File: src/rtl/instruction_sequencer.sv
// rtl/instruction_sequencer.sv - fetch/decode/indirect/execute sequencer with PC, AR, IR and timing counter
module instruction_sequencer #(
    parameter int ADDR_W   = 12,
    parameter int DATA_W   = 16,
    parameter int PC_RESET = 0
) (
    input  logic              clk,
    input  logic              rst_n,
    output logic              mem_req,
    output logic [ADDR_W-1:0] mem_addr,
    input  logic [DATA_W-1:0] mem_rdata,
    input  logic              mem_ack,
    output logic [2:0]        opcode,
    input  logic [7:0]        decoded_signal,
    output logic              ind,
    output logic [DATA_W-1:0] ir,
    output logic [ADDR_W-1:0] pc,
    output logic [ADDR_W-1:0] ar,
    output logic [3:0]        sc,
    output logic              exec_en,
    input  logic              sc_clr,
    output logic              seq_err
);

    typedef enum logic [2:0] {
        S_T0,
        S_FETCH,
        S_DECODE,
        S_INDIR,
        S_EXEC
    } state_t;

    state_t            state, state_next;
    logic [ADDR_W-1:0] pc_next, ar_next;
    logic [DATA_W-1:0] ir_next;
    logic              ind_next;
    logic [3:0]        sc_next;
    logic              err_next;

    // Only the register-reference line of the decoder steers the sequence.
    logic unused_decode;
    assign unused_decode = ^decoded_signal[6:0];

    assign mem_addr = ar;
    assign opcode   = ir[DATA_W-2:DATA_W-4];

    always_ff @(posedge clk or negedge rst_n) begin
        if (!rst_n) begin
            state   <= S_T0;
            pc      <= ADDR_W'(PC_RESET);
            ar      <= '0;
            ir      <= '0;
            ind     <= 1'b0;
            sc      <= 4'd0;
            seq_err <= 1'b0;
        end else begin
            state   <= state_next;
            pc      <= pc_next;
            ar      <= ar_next;
            ir      <= ir_next;
            ind     <= ind_next;
            sc      <= sc_next;
            seq_err <= err_next;
        end
    end

    always_comb begin
        state_next = state;
        pc_next    = pc;
        ar_next    = ar;
        ir_next    = ir;
        ind_next   = ind;
        sc_next    = sc;
        err_next   = 1'b0;
        mem_req    = 1'b0;
        exec_en    = 1'b0;
        case (state)
            S_T0: begin
                ar_next    = pc;
                sc_next    = 4'd1;
                state_next = S_FETCH;
            end
            S_FETCH: begin
                mem_req = 1'b1;
                if (mem_ack) begin
                    ir_next    = mem_rdata;
                    pc_next    = pc + ADDR_W'(1);
                    sc_next    = 4'd2;
                    state_next = S_DECODE;
                end
            end
            S_DECODE: begin
                ar_next  = ir[ADDR_W-1:0];
                ind_next = ir[DATA_W-1];
                sc_next  = 4'd3;
                // Register-reference instructions reuse the I bit, so no pointer fetch for them.
                if (ir[DATA_W-1] && !decoded_signal[7])
                    state_next = S_INDIR;
                else
                    state_next = S_EXEC;
            end
            S_INDIR: begin
                mem_req = 1'b1;
                if (mem_ack) begin
                    ar_next    = mem_rdata[ADDR_W-1:0];
                    sc_next    = 4'd4;
                    state_next = S_EXEC;
                end
            end
            S_EXEC: begin
                exec_en = 1'b1;
                if (sc_clr) begin
                    sc_next    = 4'd0;
                    state_next = S_T0;
                end else if (sc == 4'hF) begin
                    sc_next    = 4'd0;
                    err_next   = 1'b1;
                    state_next = S_T0;
                end else begin
                    sc_next = sc + 4'd1;
                end
            end
            default: state_next = S_T0;
        endcase
    end

endmodule

File: config.mk
export PLATFORM = asap7
export DESIGN_NAME = instruction_sequencer
export DESIGN_NICKNAME = d
export VERILOG_FILES = /design/src/rtl/instruction_sequencer.sv
export SDC_FILE = /design/constraint.sdc
export NUM_CORES = 1
export LEC_CHECK = 0
export ABC_AREA = 0
export BUFFER_PORTS_ARGS = -buffer_cell BUFx2_ASAP7_75t_R
export CORE_ASPECT_RATIO = 1.2
export CORE_MARGIN = 0.75
export CORE_UTILIZATION = 50
export CORNER = TC
export CTS_BUF_LIST = BUFx4_ASAP7_75t_R BUFx8_ASAP7_75t_R
export DETAILED_ROUTE_END_ITERATION = 16
export MAX_ROUTING_LAYER = M5
export PLACE_DENSITY = 0.78
export SYNTH_ARGS = -nofsm -noshare
export SYNTH_HDL_FRONTEND = slang
export SYNTH_SLANG_ARGS = --single-unit
File: constraint.sdc
# times in ps, capacitances in fF
create_clock -name clk -period 710 [get_ports clk]
set_input_delay 35.5 -clock clk [delete_from_list [all_inputs] [get_ports clk]]
set_output_delay 35.5 -clock clk [all_outputs]
set_load 2 [all_outputs]
# Yosys cells after proc, flatten, opt, wreduce, memory -nomap -nowiden
# Index checks and enable logic that the tools add are counted.
# totals
reg_bits,49
latchBits,0
ram_bits,0
mem_bits_ro,0
in_bits,28
memories,0
# op_classes
addsub,2
multipliers,0
div_mod_pow,0
n_lt_le_gt_ge,0
n_eq_ne,8
shifts,0
muxes,18
bitwise_logic,0
n_reduce_logical,10
# ops
operator,count
$pmux W12 S3,1
$pmux W4 S5,1
$mux W4,4
$mux W3,5
$pmux W3 S5,1
$add A12 B1 Y12 const B,1
$mux W12,1
$eq A3 B2 Y1 const B,2
$reduce_and A3 Y1,2
$mux W1,5
$reduce_bool A5 Y1,1
$add A4 B1 Y4 const B,1
$eq A4 B4 Y1 const B,1
$ne A2 B2 Y1 const B,2
$reduce_and A2 Y1,2
$eq A3 B1 Y1 const B,1
$eq A3 B3 Y1 const B,1
$logic_not A3 Y1,1
$ne A3 B3 Y1 const B,1
$reduce_bool A3 Y1,1
$reduce_or A2 Y1,1
$logic_and A1 B1 Y1,1
$logic_not A1 Y1,1

# Longest topological paths before layout
# depth
ltp_word,4
ltp_mapped,6
mapped_depth_nobuf,4

# Worst setup path after synthesis
# Ideal clock, no wire load.
# synth_timing
kind,reg-to-reg
startpoint,register pc[0]
endpoint,register pc[10]
setup_time_ps,24.9
t_arrival_ps,236.5
required_time_ps,685.1
setup_slack_ps,448.5
path_stages_with_launch,6
n_path_buf,1
path_cell_list,DFFASRHQNx1 OR4x1 OR4x1 BUFx6f OR5x1 AOI21x1
# synth_via
elab_chain_cells,1
# synth_lines
element,line_no,text
start: declaration,17,"output logic [ADDR_W-1:0] pc,"
start signal: assignment,50,pc <= ADDR_W'(PC_RESET);
start signal: assignment,58,pc <= pc_next;
$add A12 B1 Y12,87,pc_next = pc + ADDR_W'(1);
# Every way passes these cells.
# A chain may end at the register's enable or synchronous reset.

# Final worst setup path
# layout_timing
startpoint,register state[2]
endpoint,register ar[7]
# layout_via
elab_chain_cells,3
word_cells_on_any_way,7
cone_classes,eq/ne: 3; mux: 1; reduce/logical: 3
# layout_lines
element,line_no,text
start: declaration,33,"state_t state, state_next;"
start signal: assignment,57,state <= state_next;
$eq A3 B2 Y1 or $logic_not A3 Y1 (tied branches),77,case (state)
$ne A2 B2 Y1 (no source line) or $reduce_bool A3 Y1 (tied branches),--,
$reduce_and A2 Y1 (no source line),--,
end signal: assignment,59,ar <= ar_next;
end: declaration,18,"output logic [ADDR_W-1:0] ar,"
# Several ways; a longest one is shown, not always the timed one.

==> results.json <==
{
  "status": "completed",
  "grtUsageTotal_pct": 11.8,
  "final-instance-count-excl-fill": 466,
  "cts_setup_buffers": 0,
  "diodes": 0,
  "critPathMaxFanout": 27,
  "drt_pass1_iterations": 4,
  "finalWorstPathRequiredPeriod_ps": 371,
  "synth_commonest_cells": "63 x INVx1, 49 x DFFASRHQNx1, 25 x BUFx2",
  "arrival_ps": 407,
  "swShare_pct": 41.2,
  "synth-compound-area-share_pct": 22.3,
  "synth_comb_area_leader": "compound AO/OA/AOI/OAI gates",
  "ys_warn_count": 1,
  "die_w_um": 9.60,
  "maxCapViolCount": 0,
  "wl_m2_um": 289,
  "synth_area_um2": 39.4,
  "setup_slack_ps": 339,
  "place_ws_ps": 346,
  "drt-initial-drc-count": 53,
  "rsz0062_at_grt": "false",
  "wl_m3_um": 391,
  "m4_length_um": 72,
  "cts_max_path_buffers": 2,
  "seq_area_frac_synth_pct": 47.1,
  "core_um2": 76.0,
  "power_density_mw_per_mm2": 8950,
  "crit_slowest_cell": "DFFASRHQNx1",
  "setup_viol": 0,
  "nFillCells": 453,
  "start_kind": "flip-flop",
  "clkSlewWorstSetupHoldPaths_ps": 27,
  "h-tree-depth": 2,
  "rows": 35,
  "clock-sinks": 49,
  "routabilityCongestion": 0.589,
  "synth_xor_area_share_pct": 3.33,
  "drive_above_1_share_pct": 38.4,
  "dp_cells": 458,
  "worst_pin_slew_ps": 239,
  "p_leak_nw": 32.4,
  "drc": 0,
  "cts_tree": "built",
  "wire_per_inst_um": 1.70,
  "grt_pass1_wl_mm": 1.26,
  "cts.repair.resized": 0,
  "synthCells": 286,
  "root_buffer": "BUFx4",
  "synth-async-reset-ratio_pct": 100,
  "hold_violations": 0,
  "fin_skew_ps": 3.72,
  "viasPerCell": 6.29,
  "synthDistinctLibCells": 28,
  "hold_buffers": 0,
  "max_freq_mhz": 2700,
  "critPathCaptureType": "flip-flop",
  "hold_depth": 3,
  "routed_wl_um": 791,
  "min_period_over_period_pct": 52.2,
  "grt-ovfl-total": 0,
  "slew_viol_final": 0,
  "reg2reg_depth": 4,
  "synth_top_cell_by_area": "DFFASRHQNx1",
  "cp_slowest_stage_delay_ps": 139,
  "netlist_top_cells_area": "DFFASRHQNx1 47%, INVx1 7.0%, AO21x1 4.9%",
  "switchingPower_mw": 0.178,
  "initial_core_util_pct": 51.8,
  "grt_pass1_vias": 2712,
  "synth_seq_cells": 49,
  "crit_chain": "INVx1 -> OR3x1 -> OA211x2 -> AOI22x1",
  "yosys.area_share.simple_pct": 14.4,
  "internal_power_mw": 0.253,
  "cts_buffers": 5,
  "area_delta_synth_final_pct": 22.2,
  "hpwlAfterDp_um": 574,
  "worstPathRequired_ps": 746,
  "cp.depth": 4,
  "netlist.area_leader.share_pct": 47.1,
  "seqPwrFrac_pct": 36.4,
  "ir_drop_uv": 1700,
  "via_count": 2933,
  "clock_power_share_pct": 10.7,
  "insertion_delay_ps": 58,
  "portBuffers": 83,
  "critical-path-top-delay-family": "flip-flops",
  "fin_nets": 423,
  "ant_nets": 0,
  "critical_path_class": "reg2reg",
  "power_mw": 0.431,
  "tns_ps": 0,
  "grt_max_degree": 50,
  "die_h_um": 11.2,
  "comb_power_share_pct": 52.9,
  "hold_ws_ps": 6.03,
  "relSlewSlack_pct": 25.3,
  "hold_path.class": "in2reg",
  "yosys.area_share.adder_pct": 0,
  "path_buf_inv": 1,
  "avgSynthCellArea_um2": 0.138,
  "io_pins": 91,
  "synth.most_common_cell": "INVx1",
  "synthFlopType": "DFFASRHQNx1",
  "die-area_um2": 108
}
[cell usage in the layout (no fill, tap or decap), types with 6 or more instances in the layout]
cell / count
OR3x1: 7
AND2x2: 21
NOR2x1: 7
TIEHIx1: 49
AO21x1: 22
OA211x2: 13
OA21x2: 6
BUFx2: 83
DFFASRHQNx1: 49
XNOR2x2: 6
OR4x1: 12
BUFx4: 6
AOI22x1: 12
INVx1: 63
OA22x2: 12
NAND2x1: 7
[tightest hold or removal path: stages]
cell	delay [ps]
BUFx2	16
OR4x1	19
AOI22x1	9
[stage by stage]
stage / area [um2] / utilization (%)
global route: 48.2 / 63.4
floorplan: 41.5 / -
global placement: 47.3 / 62.2
finish: 48.2 / 63.4
CTS: 48.2 / 63.4
detailed placement: 47.3 / 62.2
[cell type report]
type,count,area (um2),area share (%)
clock inverter,1,0.0729,0.151
timing repair buffer,83,6.05,12.6
clock buffer,7,0.787,1.63
multi-input combinational,144,15.7,32.7
sequential,49,18.6,38.6
tie,49,2.14,4.45
tap,70,2.04,4.24
inverter,63,2.76,5.72
[cell families after synthesis]
group | after synthesis
buffers and inverters | 92
XOR/XNOR | 8
flip-flops | 49
AND/OR/NAND/NOR | 61
other | 1
AO/OA/AOI/OAI | 75
[flip-flops by register name (all words and copies together) (netlist names)]
register	count
ir	16
ar	12
pc	12
sc	4
state	3
ind	1
seq_err	1
[power by group through the flow]
stage | clock (mW) | combinational (mW) | sequential [mW]
3_3_place_gp | 0 | 0.227 | 0.159
3_5_place_dp | 0 | 0.229 | 0.159
2_1_floorplan | 0 | 0.191 | 0.148
4_1_cts | 0.0469 | 0.229 | 0.157
6_report | 0.0462 | 0.228 | 0.157
5_1_grt | 0.0490 | 0.239 | 0.160
[metal layers]
layer | global-route usage [%] | share of wire [%]
M2 | 20.3 | 37
M6 | - | 0
M3 | 18.8 | 49
M5 | 2.67 | 4.7
M4 | 2.53 | 9.1
M7 | - | 0
[worst paths after layout]
kind	slack, ps	endpoint	start
worst max-delay path	339	ar[7]	state[2]
worst min-delay path	6	sc[1]	sc_clr
worst max register to register	339	ar[7]	state[2]
worst min register to register	56	ar[2]	ar[2]
max in group asynchronous	644	ir[8]	rst_n
min in group asynchronous	8	state[2]	rst_n
Note: power is estimated with default switching activity, not from simulation.
